## src/rtl/uart_rx.sv

```systemverilog
// uart_rx: UART receive deserializer feeding the debug/loader controller.
//   Recovers 8N1 frames from the raw rx pin and holds each byte in a
//   single-entry register behind a valid/ready handshake. Runs on the
//   free-running board clock.
//   Optional feature macro: UART_RX_PARITY_EN (8E1 framing with parity check).
// Ports:
//   clk        in   board clock, rising edge
//   rst        in   synchronous active-high reset
//   rx         in   asynchronous serial input, idle high
//   data[7:0]  out  received byte, stable while valid=1
//   valid      out  byte available in the holding register
//   ready      in   consumer takes the byte when valid&&ready
//   frame_err  out  one-cycle pulse, stop bit sampled low
//   overrun    out  one-cycle pulse, completed byte dropped (register full)
//   parity_err out  one-cycle pulse, parity mismatch (0 without UART_RX_PARITY_EN)
module uart_rx #(
    parameter int unsigned CLKS_PER_BIT = 104,
    parameter int unsigned SYNC_STAGES  = 2
) (
    input  logic       clk,
    input  logic       rst,
    input  logic       rx,
    output logic [7:0] data,
    output logic       valid,
    input  logic       ready,
    output logic       frame_err,
    output logic       overrun,
    output logic       parity_err
);

    localparam int unsigned CNT_W = (CLKS_PER_BIT > 2) ? $clog2(CLKS_PER_BIT) : 2;
    localparam logic [CNT_W-1:0] CNT_MID = CNT_W'(CLKS_PER_BIT / 2 - 1);
    localparam logic [CNT_W-1:0] CNT_END = CNT_W'(CLKS_PER_BIT - 1);

    localparam logic [2:0] ST_IDLE  = 3'd0;
    localparam logic [2:0] ST_START = 3'd1;
    localparam logic [2:0] ST_DATA  = 3'd2;
    localparam logic [2:0] ST_STOP  = 3'd3;
    localparam logic [2:0] ST_BREAK = 3'd4;
`ifdef UART_RX_PARITY_EN
    localparam logic [2:0] ST_PARITY     = 3'd5;
    localparam logic [2:0] ST_AFTER_DATA = ST_PARITY;
`else
    localparam logic [2:0] ST_AFTER_DATA = ST_STOP;
`endif

    logic [SYNC_STAGES-1:0] sync_q;
    logic                   rx_s;
    logic [2:0]             state, state_d;
    logic [CNT_W-1:0]       cnt, cnt_d;
    logic [2:0]             bit_idx, bit_idx_d;
    logic [7:0]             shift, shift_d;
    logic                   stop_ok_c;
    logic                   stop_bad_c;
    logic                   deliver_c;
`ifdef UART_RX_PARITY_EN
    logic                   par_bit, par_bit_d;
    logic                   par_bad_c;
`endif

    // Input synchronizer; idles high so reset does not look like a start bit
    always_ff @(posedge clk) begin
        if (rst) begin
            sync_q <= '1;
        end else begin
            sync_q <= {sync_q[SYNC_STAGES-2:0], rx};
        end
    end

    assign rx_s = sync_q[SYNC_STAGES-1];

    // FSM and datapath state register
    always_ff @(posedge clk) begin
        if (rst) begin
            state   <= ST_IDLE;
            cnt     <= '0;
            bit_idx <= '0;
            shift   <= '0;
`ifdef UART_RX_PARITY_EN
            par_bit <= 1'b0;
`endif
        end else begin
            state   <= state_d;
            cnt     <= cnt_d;
            bit_idx <= bit_idx_d;
            shift   <= shift_d;
`ifdef UART_RX_PARITY_EN
            par_bit <= par_bit_d;
`endif
        end
    end

    // Next-state logic; all bit samples land on the middle of the bit period
    always_comb begin
        state_d    = state;
        cnt_d      = cnt;
        bit_idx_d  = bit_idx;
        shift_d    = shift;
        stop_ok_c  = 1'b0;
        stop_bad_c = 1'b0;
`ifdef UART_RX_PARITY_EN
        par_bit_d  = par_bit;
`endif
        case (state)
            ST_IDLE: begin
                if (!rx_s) begin
                    cnt_d   = '0;
                    state_d = ST_START;
                end
            end
            ST_START: begin
                if (cnt == CNT_MID) begin
                    cnt_d = '0;
                    if (!rx_s) begin
                        bit_idx_d = '0;
                        state_d   = ST_DATA;
                    end else begin
                        // start bit did not survive to mid-bit: a glitch
                        state_d = ST_IDLE;
                    end
                end else begin
                    cnt_d = cnt + CNT_W'(1);
                end
            end
            ST_DATA: begin
                if (cnt == CNT_END) begin
                    cnt_d   = '0;
                    shift_d = {rx_s, shift[7:1]};
                    if (bit_idx == 3'd7) begin
                        state_d = ST_AFTER_DATA;
                    end else begin
                        bit_idx_d = bit_idx + 3'd1;
                    end
                end else begin
                    cnt_d = cnt + CNT_W'(1);
                end
            end
`ifdef UART_RX_PARITY_EN
            ST_PARITY: begin
                if (cnt == CNT_END) begin
                    cnt_d     = '0;
                    par_bit_d = rx_s;
                    state_d   = ST_STOP;
                end else begin
                    cnt_d = cnt + CNT_W'(1);
                end
            end
`endif
            ST_STOP: begin
                if (cnt == CNT_END) begin
                    cnt_d = '0;
                    if (rx_s) begin
                        stop_ok_c = 1'b1;
                        state_d   = ST_IDLE;
                    end else begin
                        stop_bad_c = 1'b1;
                        state_d    = ST_BREAK;
                    end
                end else begin
                    cnt_d = cnt + CNT_W'(1);
                end
            end
            ST_BREAK: begin
                // wait out a line break / long low before hunting again
                if (rx_s) begin
                    state_d = ST_IDLE;
                end
            end
            default: begin
                state_d = ST_IDLE;
                cnt_d   = '0;
            end
        endcase
    end

`ifdef UART_RX_PARITY_EN
    // even parity: XOR over data and parity bit must be 0
    assign par_bad_c = ^{shift, par_bit};
    assign deliver_c = stop_ok_c && !par_bad_c;
`else
    assign deliver_c = stop_ok_c;
`endif

    // Holding register, handshake and error pulses
    always_ff @(posedge clk) begin
        if (rst) begin
            data      <= '0;
            valid     <= 1'b0;
            frame_err <= 1'b0;
            overrun   <= 1'b0;
        end else begin
            frame_err <= stop_bad_c;
            overrun   <= deliver_c && valid && !ready;
            if (deliver_c && (!valid || ready)) begin
                // empty register, or old byte consumed this same cycle
                data  <= shift;
                valid <= 1'b1;
            end else if (valid && ready) begin
                valid <= 1'b0;
            end
        end
    end

`ifdef UART_RX_PARITY_EN
    // Parity pulse is suppressed when the stop bit is bad
    always_ff @(posedge clk) begin
        if (rst) begin
            parity_err <= 1'b0;
        end else begin
            parity_err <= stop_ok_c && par_bad_c;
        end
    end
`else
    assign parity_err = 1'b0;
`endif

endmodule

```

## config.mk

```make
export PLATFORM = ihp-sg13g2
export DESIGN_NAME = uart_rx
export DESIGN_NICKNAME = d
export VERILOG_FILES = /design/src/rtl/uart_rx.sv
export SDC_FILE = /design/constraint.sdc
export NUM_CORES = 1
export LEC_CHECK = 0
export ABC_CLOCK_PERIOD_IN_PS = 1640
export BUFFER_PORTS_ARGS = -buffer_cell sg13g2_buf_2
export CAP_MARGIN = 20
export CORE_ASPECT_RATIO = 1.1
export CORE_UTILIZATION = 30
export CTS_BUF_LIST = sg13g2_buf_8
export CTS_CLUSTER_DIAMETER = 100
export CTS_CLUSTER_SIZE = 5
export DETAILED_ROUTE_END_ITERATION = 8
export GPL_TIMING_DRIVEN = 0
export PLACE_DENSITY = 0.52
export SLEW_MARGIN = 20
export SYNTH_ARGS = -nofsm -noshare
export SYNTH_HDL_FRONTEND = slang
export SYNTH_SLANG_ARGS = --single-unit
export TNS_END_PERCENT = 50
```

## constraint.sdc

```tcl
create_clock -name clk -period 1.64 [get_ports clk]
set_clock_uncertainty 0.05 [all_clocks]
set_input_delay 0 -clock clk [delete_from_list [all_inputs] [get_ports clk]]
set_output_delay 0 -clock clk [all_outputs]
set_load 0.01 [all_outputs]
```

==> impl_metrics.csv, run 1 <==
group,metric,value,unit
run_status,outcome,"complete, no violations",
synthesis,synth_area_leaders,"dfrbpq_1, a21oi_1, o21ai_1",
global_routing,antenna_found_initial,0,
timing,tns,0,ns
clocking,clock-root-buffer,"buf_8",
run,cap_violations,0,
power,vdd.ir_drop.worst,3880,µV
clocking,cts_max_path_buffers,2,
die,io_pins,16,
global_routing,gr-total-overflow,0,
detailed_routing,detail_route.wl_per_cell,22.5,µm
die,die_w,134,µm
timing,setup_violations,0,
synthesis,ys_types,31,
power,leakagePower,421,nW
timing,period_share,90.8,%
synthesis,synth_top_area_share,51.1,%
power,intPower,0.00155,W
synthesis,yosysMostFrequentCell,"dfrbpq_1",
detailed_routing,first_pass_iters,4,
worst_hold_path,hold_path.class,"input pin to register",
synthesis,synth_top_area_cell,"dfrbpq_1",
cells_and_area,n_fill_cell,672,
global_routing,grt_pass1_vias,1567,
cells_and_area,diodes,0,
detailed_routing,route.metal3.wl,2690,µm
detailed_routing,wl,6130,µm
die,die_h,144,µm
detailed_routing,num_vias,1582,
synthesis,synthesis.instances,197,
power,pwr-share-seq,61.5,%
detailed_routing,drtIter0Drc,100,
timing,slew_headroom,81.8,%
timing,rsz0062_at_grt,"no",
placed_design,dp_hpwl,4570,µm
cells_and_area,area_growth_syn_to_layout,22.1,%
global_routing,grt_usage,4.63,%
setup_path,path_class,"register to register",
cells_and_area,drive_gt1_share,11.0,%
die,initial_core_util,31.1,%
placed_design,gp_congestion,0.445,
clocking,postCtsHoldBufs,1,
clocking,cts.sinks,34,
detailed_routing,drt-metal2-wl,3360,µm
detailed_routing,drcViolationCount,0,
synthesis,ys.flop_type,"dfrbpq_1",
synthesis,ys_ff_latch,34,
clocking,cts_resized,0,
clocking,post-cts-setup-buffers,0,
clocking,numCtsBuffers,9,
clocking,clkTransAtPathRegs,0.03,ns
timing,tightest_slew,0.457,ns
synthesis,avgSynthCellArea,16.5,µm²
clocking,ctsHtreeMaxLevel,3,
synthesis,yosys-top-cells-count,"dfrbpq_1, a21oi_1, o21ai_1, nand3_1, buf_1",
timing,clock.fmax,672,MHz
power,swShare,15.0,%
clocking,clkLatencyLatePin,0.17,ns
detailed_routing,ant_nets,0,
global_routing,grt_max_degree,9,
cells_and_area,layout.nets,273,
timing,maxSlewViolCount,0,
setup_path,crit_path_start_kind,"register",
placed_design,dp.cells,257,
placed_design,port_buffers,13,
global_routing,grt_pass1_wl,9840,µm
synthesis,seq_area_frac_synth,51.1,%
die,die_area,19400,µm²
die,core-area,10500,µm²
detailed_routing,wl_metal4,79,µm
setup_path,arrival,1.49,ns
setup_path,critPathRequiredTime,1.64,ns
clocking,cts_tree,"built",
synthesis,syn_area,3260,µm²
detailed_routing,viasPerCell,5.79,
setup_path,endpoint_kind,"register",
cells_and_area,post_layout_nonfiller_instances,273,
power,p_per_area,460,nW/µm²
timing,period_needed,1.49,ns
die,rows,28,
die,n_tap_cell,0,
power,p_clk_share,35.7,%
timing,fanout_violations,0,
timing,hold_viol_final,0,
synthesis,ys_warn_count,1,
power,combPwrFrac,2.8,%
power,p_sw,0.000274,W
setup_path,crit_fanout,8,
[cells in the final DEF (no fill, tap or decap), types with 4 or more instances in the layout]
master	n
nor2_1	9
a21oi_1	22
nor3_1	6
tiehi	34
buf_1	24
buf_2	16
inv_1	11
dfrbpq_1	34
buf_8	9
nand3b_1	5
nand2_1	7
or3_1	4
nand4_1	4
or2_1	5
a221oi_1	7
nand2b_1	8
a21o_1	4
nand3_1	20
o21ai_1	21
[area by class of cell]
type                    count  area (µm²)  share of cell area (%)
plain buffers              15         129                    3.24
clock buffers               9         212                    5.34
clock inverters             6        32.7                   0.821
inverters                   5        27.2                   0.684
multi-input cells         141        1420                    35.7
flip-flops and latches     34        1670                    41.9
tie cells                  35         254                    6.39
repair buffers             28         236                    5.93
[path summary, 6_finish.rpt]
| path | slack (ns) | start | end | cells after the start |
|---|---|---|---|---|
| min reg2reg | 0.23 | sync_q[0]$_SDFF_PP1_ | sync_q[1]$_SDFF_PP1_ | 1 |
| min | 0.02 | ready | overrun$_SDFF_PP0_ | 3 |
| max reg2reg | 0.15 | cnt[2]$_SDFFE_PP0P_ | bit_idx[1]$_SDFFE_PP0P_ | 6 |
| max | 0.15 | cnt[2]$_SDFFE_PP0P_ | bit_idx[1]$_SDFFE_PP0P_ | 6 |
[stage by stage]
step	hold slack [ns]	worst slack (ns)	area, µm²	utilization, %	total power (W)
after CTS	0.0175	0.144	3980	38.0	0.00185
after floorplan	0.0552	0.553	3500	-	0.00117
final	0.0218	0.151	3980	38.0	0.00183
after detailed placement	0.118	0.155	3720	35.5	0.00118
after global placement	0.115	0.278	3610	34.5	0.00118
after global routing	0.0345	0.0216	3980	38.0	0.00189
[layer usage]
layer	track usage, %	share of wire, %	up-vias
Metal5	0	0	-
Metal4	0	1.3	0
Metal3	7.26	44	20
Metal2	11.7	55	709
Metal1	-	-	853
[state kept, by name, summed over array words and instances (netlist names)]
name,count
cnt,7
overrun,1
data,8
bit_idx,3
frame_err,1
state,3
sync_q,2
valid,1
shift,8
[cell families after synthesis]
| kind of cell | share of synthesized area, % |
|---|---|
| AOI/OAI and AO/OA | 17.7 |
| xor gates and xnor gates | 1.78 |
| buffers and inverters | 4.79 |
| DFF | 51.1 |
| muxes | 1.11 |
| other | 0.446 |
| and+or+nand+nor | 23.1 |
[worst max-delay path, cell delays in order, from the launching register on]
cell and delay, ns:
dfrbpq_1 0.24, nand3b_1 0.21, nor3_1 0.31, buf_2 0.17, buf_1 0.18, nand4_1 0.15
nand3b_1 0.06
[power by group through the flow]
stage	Sequential, W	Combinational [W]	Clock (W)
floorplan	0.00113	0.0000339	0
global placement	0.00113	0.0000450	0
detailed placement	0.00113	0.0000484	0
CTS	0.00112	0.0000498	0.000673
global route	0.00112	0.0000565	0.000715
finish	0.00112	0.0000505	0.000653
Note: power is estimated with default switching activity, not from simulation.
==> run 2: changes to the inputs <==
Settings changed: CTS_BUF_LIST sg13g2_buf_8 to sg13g2_buf_4 sg13g2_buf_8.
==> run 2 against run 1 <==
Combinational power increased by 4.6%. Final cell count increased by 0.73%. Hold slack improved by 0.21 ns.
==> impl_metrics.csv, run 2 (synthesized netlist as in run 1, its figures left out) <==
group,metric,value,unit
timing,fanout_violations,0,
setup_path,crit_fanout,8,
timing,tightest_slew,0.460,ns
setup_path,slowest_delay,0.30,ns
detailed_routing,num_vias,1584,
placed_design,placed_area,3720,µm²
worst_hold_path,hold_path.class,"register to register",
cells_and_area,drive_gt1_share,10.9,%
global_routing,gr-total-overflow,0,
timing,setup_violations,0,
setup_path,crit_path_start_kind,"register",
setup_path,reg2reg_slack,0.15,ns
timing,tns,0,ns
global_routing,antenna_found_initial,0,
timing,period_needed,1.49,ns
power,combPwrFrac,3.3,%
detailed_routing,drcViolationCount,0,
power,intPower,0.00135,W
power,p_per_area,406,nW/µm²
run,cap_violations,0,
die,die_h,144,µm
power,vdd.ir_drop.worst,3060,µV
setup_path,crit_slowest_cell,"nor3_1",
clocking,cts_max_path_buffers,2,
placed_design,dp_hpwl,4570,µm
setup_path,path_class,"register to register",
global_routing,grt_pass1_wl,9870,µm
clocking,cts_tree,"built",
detailed_routing,viasPerCell,5.76,
power,pwr-share-seq,70.2,%
setup_path,endpoint_kind,"register",
die,io_pins,16,
cells_and_area,area_growth_syn_to_layout,20.6,%
clocking,clock-root-buffer,"buf_4",
timing,slew_headroom,81.7,%
setup_path,critPathTopFamily,"simple AND/OR/NAND/NOR gates",
detailed_routing,drtIter0Drc,94,
clocking,clkTransAtPathRegs,0.04,ns
clocking,clkLatencyLatePin,0.22,ns
timing,clock.fmax,669,MHz
cells_and_area,diodes,0,
timing,whs,0.235,ns
clocking,cts.sinks,34,
placed_design,gp_congestion,0.445,
run_status,outcome,"complete, no violations",
detailed_routing,detail_route.wl_per_cell,22.2,µm
setup_path,crit_end,"shift[5]$_SDFFE_PP0P_",
setup_path,rr_endpoint,"shift[5]$_SDFFE_PP0P_",
setup_path,critPathRequiredTime,1.68,ns
power,p_clk_share,26.4,%
clocking,numCtsBuffers,9,
timing,hold_viol_final,0,
die,die_w,134,µm
cells_and_area,layout_common_cells,"dfrbpq_1, tiehi, buf_1",
timing,period_share,91.1,%
setup_path,arrival,1.54,ns
cells_and_area,top_regs,"data: 8 flops, shift: 8 flops, cnt: 7 flops",
die,initial_core_util,31.1,%
power,leakagePower,423,nW
setup_path,critical_path_buf_inv_count,2,
die,rows,28,
setup_path,path_depth,6,
power,swShare,15.3,%
detailed_routing,ant_nets,0,
global_routing,grt_usage,4.64,%
power,p_sw,0.000244,W
die,core-area,10500,µm²
die,die_area,19400,µm²
detailed_routing,wl,6100,µm
setup_path,worstReg2RegStart,"cnt[2]$_SDFFE_PP0P_",
placed_design,port_buffers,13,
setup_path,cp_cell_sequence,"nand3b_1 -> nor3_1 -> buf_2 -> buf_1 -> nand3_1 -> a21oi_1",
setup_path,worstRegToRegCells,6,
timing,maxSlewViolCount,0,
clocking,ctsHtreeMaxLevel,3,
global_routing,grt_pass1_vias,1580,
global_routing,grt_max_degree,9,
cells_and_area,design_area,3930,µm²
cells_and_area,layout.nets,275,
die,n_tap_cell,0,
timing,rsz0062_at_grt,"no",
detailed_routing,first_pass_iters,4,
setup_path,startpoint,"cnt[2]$_SDFFE_PP0P_",
run 2: power groups by stage:
| stage | Sequential [W] | Combinational (W) | Clock [W] |
|---|---|---|---|
| 6_report | 0.00112 | 0.0000528 | 0.000422 |
| 3_3_place_gp | 0.00113 | 0.0000450 | 0 |
| 3_5_place_dp | 0.00113 | 0.0000484 | 0 |
| 2_1_floorplan | 0.00113 | 0.0000339 | 0 |
| 5_1_grt | 0.00112 | 0.0000595 | 0.000475 |
| 4_1_cts | 0.00112 | 0.0000526 | 0.000437 |
run 2: cell type report:
| class | instances | area [µm²] |
|---|---|---|
| fill | 674 | 6540 |
| sequential | 34 | 1670 |
| multi-input combinational | 141 | 1420 |
| timing repair buffer | 30 | 269 |
| tie | 35 | 254 |
| clock buffer | 9 | 131 |
| buffer | 15 | 129 |
| clock inverter | 6 | 32.7 |
| inverter | 5 | 27.2 |
run 2: through the flow:
stage	power [W]	util [%]	instances	worst slack (ns)
finish	0.00159	37.5	275	0.146
global route	0.00165	37.5	275	0.0170
CTS	0.00161	37.5	275	0.136
detailed placement	0.00118	35.5	257	0.155
global placement	0.00118	34.5	243	0.278
floorplan	0.00117	-	230	0.553
run 2: worst min path at each step:
stage,to,depth (start not counted),start
4_1_cts,sync_q[0]$_SDFF_PP1_,3,rx
2_1_floorplan,sync_q[0]$_SDFF_PP1_,1,rx
5_1_grt,sync_q[0]$_SDFF_PP1_,3,rx
3_3_place_gp,sync_q[0]$_SDFF_PP1_,2,rx
6_report,sync_q[1]$_SDFF_PP1_,1,sync_q[0]$_SDFF_PP1_
3_5_place_dp,sync_q[0]$_SDFF_PP1_,2,rx
run 2: what timing repair did:
item,4_1_cts,5_1_grt
setup buffers,0,0
hold buffers,3,0
resized for setup,0,0
setup endpoints to repair,0,0
endpoints found under the hold margin,4,0
run 2: metal layers:
metal	vias to the layer above	routed length (µm)	GRT usage [%]
Metal5	-	0	0
Metal4	0	108	0
Metal3	21	2690	7.24
Metal2	708	3300	11.7
Metal1	855	-	-
==> run 3: changes to the inputs <==
Settings changed: CORE_MARGIN set to 30, CTS_CLUSTER_DIAMETER 100 to 200, REMOVE_ABC_BUFFERS set to 1.
==> run 3 against run 2 <==
Design area decreased by 1.9%. Utilization decreased by 0.73 points. Power decreased by 0.15%. Sequential power about the same. Sequential cell count unchanged. Die area increased by 39%. Hold slack improved by 0.00060 ns. Sequential share of layout area increased by 0.84 points. Combinational power decreased by 8.5%. Final cell count decreased by 2.9%. Clock power about the same. Critical path type unchanged. Largest power group unchanged.
==> impl_metrics.csv, run 3 (synthesized netlist as in run 1, its figures left out) <==
group,metric,value,unit
run_status,outcome,"complete, no violations",
worst_hold_path,hold_depth,1,
setup_path,endpoint_kind,"register",
global_routing,gr-total-overflow,0,
timing,clock.fmax,717,MHz
cells_and_area,seqCellArea,1670,µm²
setup_path,worstRegToRegCells,4,
run,cap_violations,0,
cells_and_area,multi_input_area,1420,µm²
detailed_routing,detail_route.wl_per_cell,22.3,µm
placed_design,gp_congestion,0.478,
cells_and_area,post_layout_nonfiller_instances,267,
timing,period_share,85.0,%
setup_path,path_class,"register to register",
detailed_routing,num_vias,1532,
clocking,clkLatencyLatePin,0.23,ns
placed_design,dp.cells,249,
clocking,numCtsBuffers,9,
clocking,ctsHtreeMaxLevel,3,
power,p_per_area,413,nW/µm²
die,rows,28,
global_routing,grt_max_degree,9,
setup_path,crit_path_start_kind,"register",
cells_and_area,diodes,0,
clocking,cts_max_path_buffers,2,
power,vdd.ir_drop.worst,6700,µV
detailed_routing,wl_metal4,10,µm
timing,slew_headroom,79.1,%
power,leakagePower,425,nW
cells_and_area,n_fill_cell,679,
clocking,clkTransAtPathRegs,0.04,ns
placed_design,port_buffers,14,
detailed_routing,wl,5960,µm
global_routing,antenna_found_initial,0,
clocking,cts.sinks,34,
setup_path,crit_fanout,7,
detailed_routing,viasPerCell,5.74,
die,initial_core_util,31.1,%
die,die_area,27000,µm²
die,die_w,159,µm
detailed_routing,route.metal3.wl,2700,µm
timing,hold_viol_final,0,
detailed_routing,ant_nets,0,
timing,fanout_violations,0,
clocking,clock-root-buffer,"buf_4",
detailed_routing,drt-metal2-wl,3260,µm
worst_hold_path,hold_path.class,"register to register",
timing,tightest_slew,0.525,ns
detailed_routing,first_pass_iters,4,
setup_path,critPathRequiredTime,1.71,ns
timing,tns,0,ns
die,io_pins,16,
cells_and_area,drive_gt1_share,9.74,%
timing,period_needed,1.39,ns
global_routing,grt_pass1_vias,1598,
die,core-area,10500,µm²
cells_and_area,area_growth_syn_to_layout,18.3,%
cells_and_area,layout.nets,267,
setup_path,arrival,1.46,ns
placed_design,dp_hpwl,4530,µm
detailed_routing,drtIter0Drc,64,
die,n_tap_cell,0,
die,die_h,169,µm
clocking,cts_tree,"built",
timing,rsz0062_at_grt,"no",
timing,setup_violations,0,
cells_and_area,top_regs,"data: 8 flops, shift: 8 flops, cnt: 7 flops",
global_routing,grt_usage,3.17,%
global_routing,grt_pass1_wl,9590,µm
timing,maxSlewViolCount,0,
cells_and_area,layout_common_cells,"dfrbpq_1, tiehi, a21oi_1",
detailed_routing,drcViolationCount,0,
-- run 3: changes by cell type in the layout (fill, tap and decap cells not counted) --
cell   before  now
buf_1      24   20
buf_2      16   14
buf_4      11    9
-- run 3: area by class of cell --
| type | count | area share, % |
|---|---|---|
| tie | 35 | 6.59 |
| clock inverter | 6 | 0.848 |
| inverter | 5 | 0.707 |
| timing repair buffer | 37 | 8.34 |
| sequential | 34 | 43.2 |
| multi-input combinational | 141 | 36.9 |
| clock buffer | 9 | 3.39 |
-- run 3: final timing paths --
check	startpoint	endpoint	slack [ns]
setup / recovery	cnt[0]$_SDFFE_PP0P_	cnt[2]$_SDFFE_PP0P_	0.25
hold / removal	sync_q[0]$_SDFF_PP1_	sync_q[1]$_SDFF_PP1_	0.24
setup reg to reg	cnt[0]$_SDFFE_PP0P_	cnt[2]$_SDFFE_PP0P_	0.25
hold reg to reg	sync_q[0]$_SDFF_PP1_	sync_q[1]$_SDFF_PP1_	0.24
-- run 3: per-layer routing --
metal   up-vias  global-route usage (%)  share of wire (%)
Metal5        -                       0                  0
Metal2      691                    7.99                 55
Metal4        0                       0               0.17
Metal3        4                    5.05                 45
Metal1      837                       -                  -
-- run 3: power by group --
part           total [W]  switching, W  internal, W
registers        0.00112    0.00000144      0.00112
clock network   0.000423      0.000211     0.000212
logic          0.0000483     0.0000306    0.0000176
total            0.00159      0.000243      0.00135
-- run 3: what timing repair did --
item	in CTS	in global routing
setup buffers	0	0
resized for setup	0	0
hold buffers	3	0
endpoints found under the hold margin	4	0
-- run 3: through the flow --
step | util, % | total power, W | hold WS (ns) | setup WS [ns] | instance area [µm²]
3_5_place_dp | 34.8 | 0.00118 | 0.121 | 0.268 | 3640
3_3_place_gp | 33.4 | 0.00117 | 0.117 | -0.0419 | 3490
4_1_cts | 36.8 | 0.00161 | 0.241 | 0.242 | 3850
2_1_floorplan | - | 0.00116 | 0.00272 | 0.302 | 3370
5_1_grt | 36.8 | 0.00165 | 0.238 | 0.108 | 3850
6_report | 36.8 | 0.00159 | 0.236 | 0.245 | 3850
-- run 3: critical path, stage by stage, from the launching register on --
cell and delay, ns:
dfrbpq_1 0.23, nand2_2 0.13, nor4_1 0.48, a221oi_1 0.28
nor2b_1 0.12
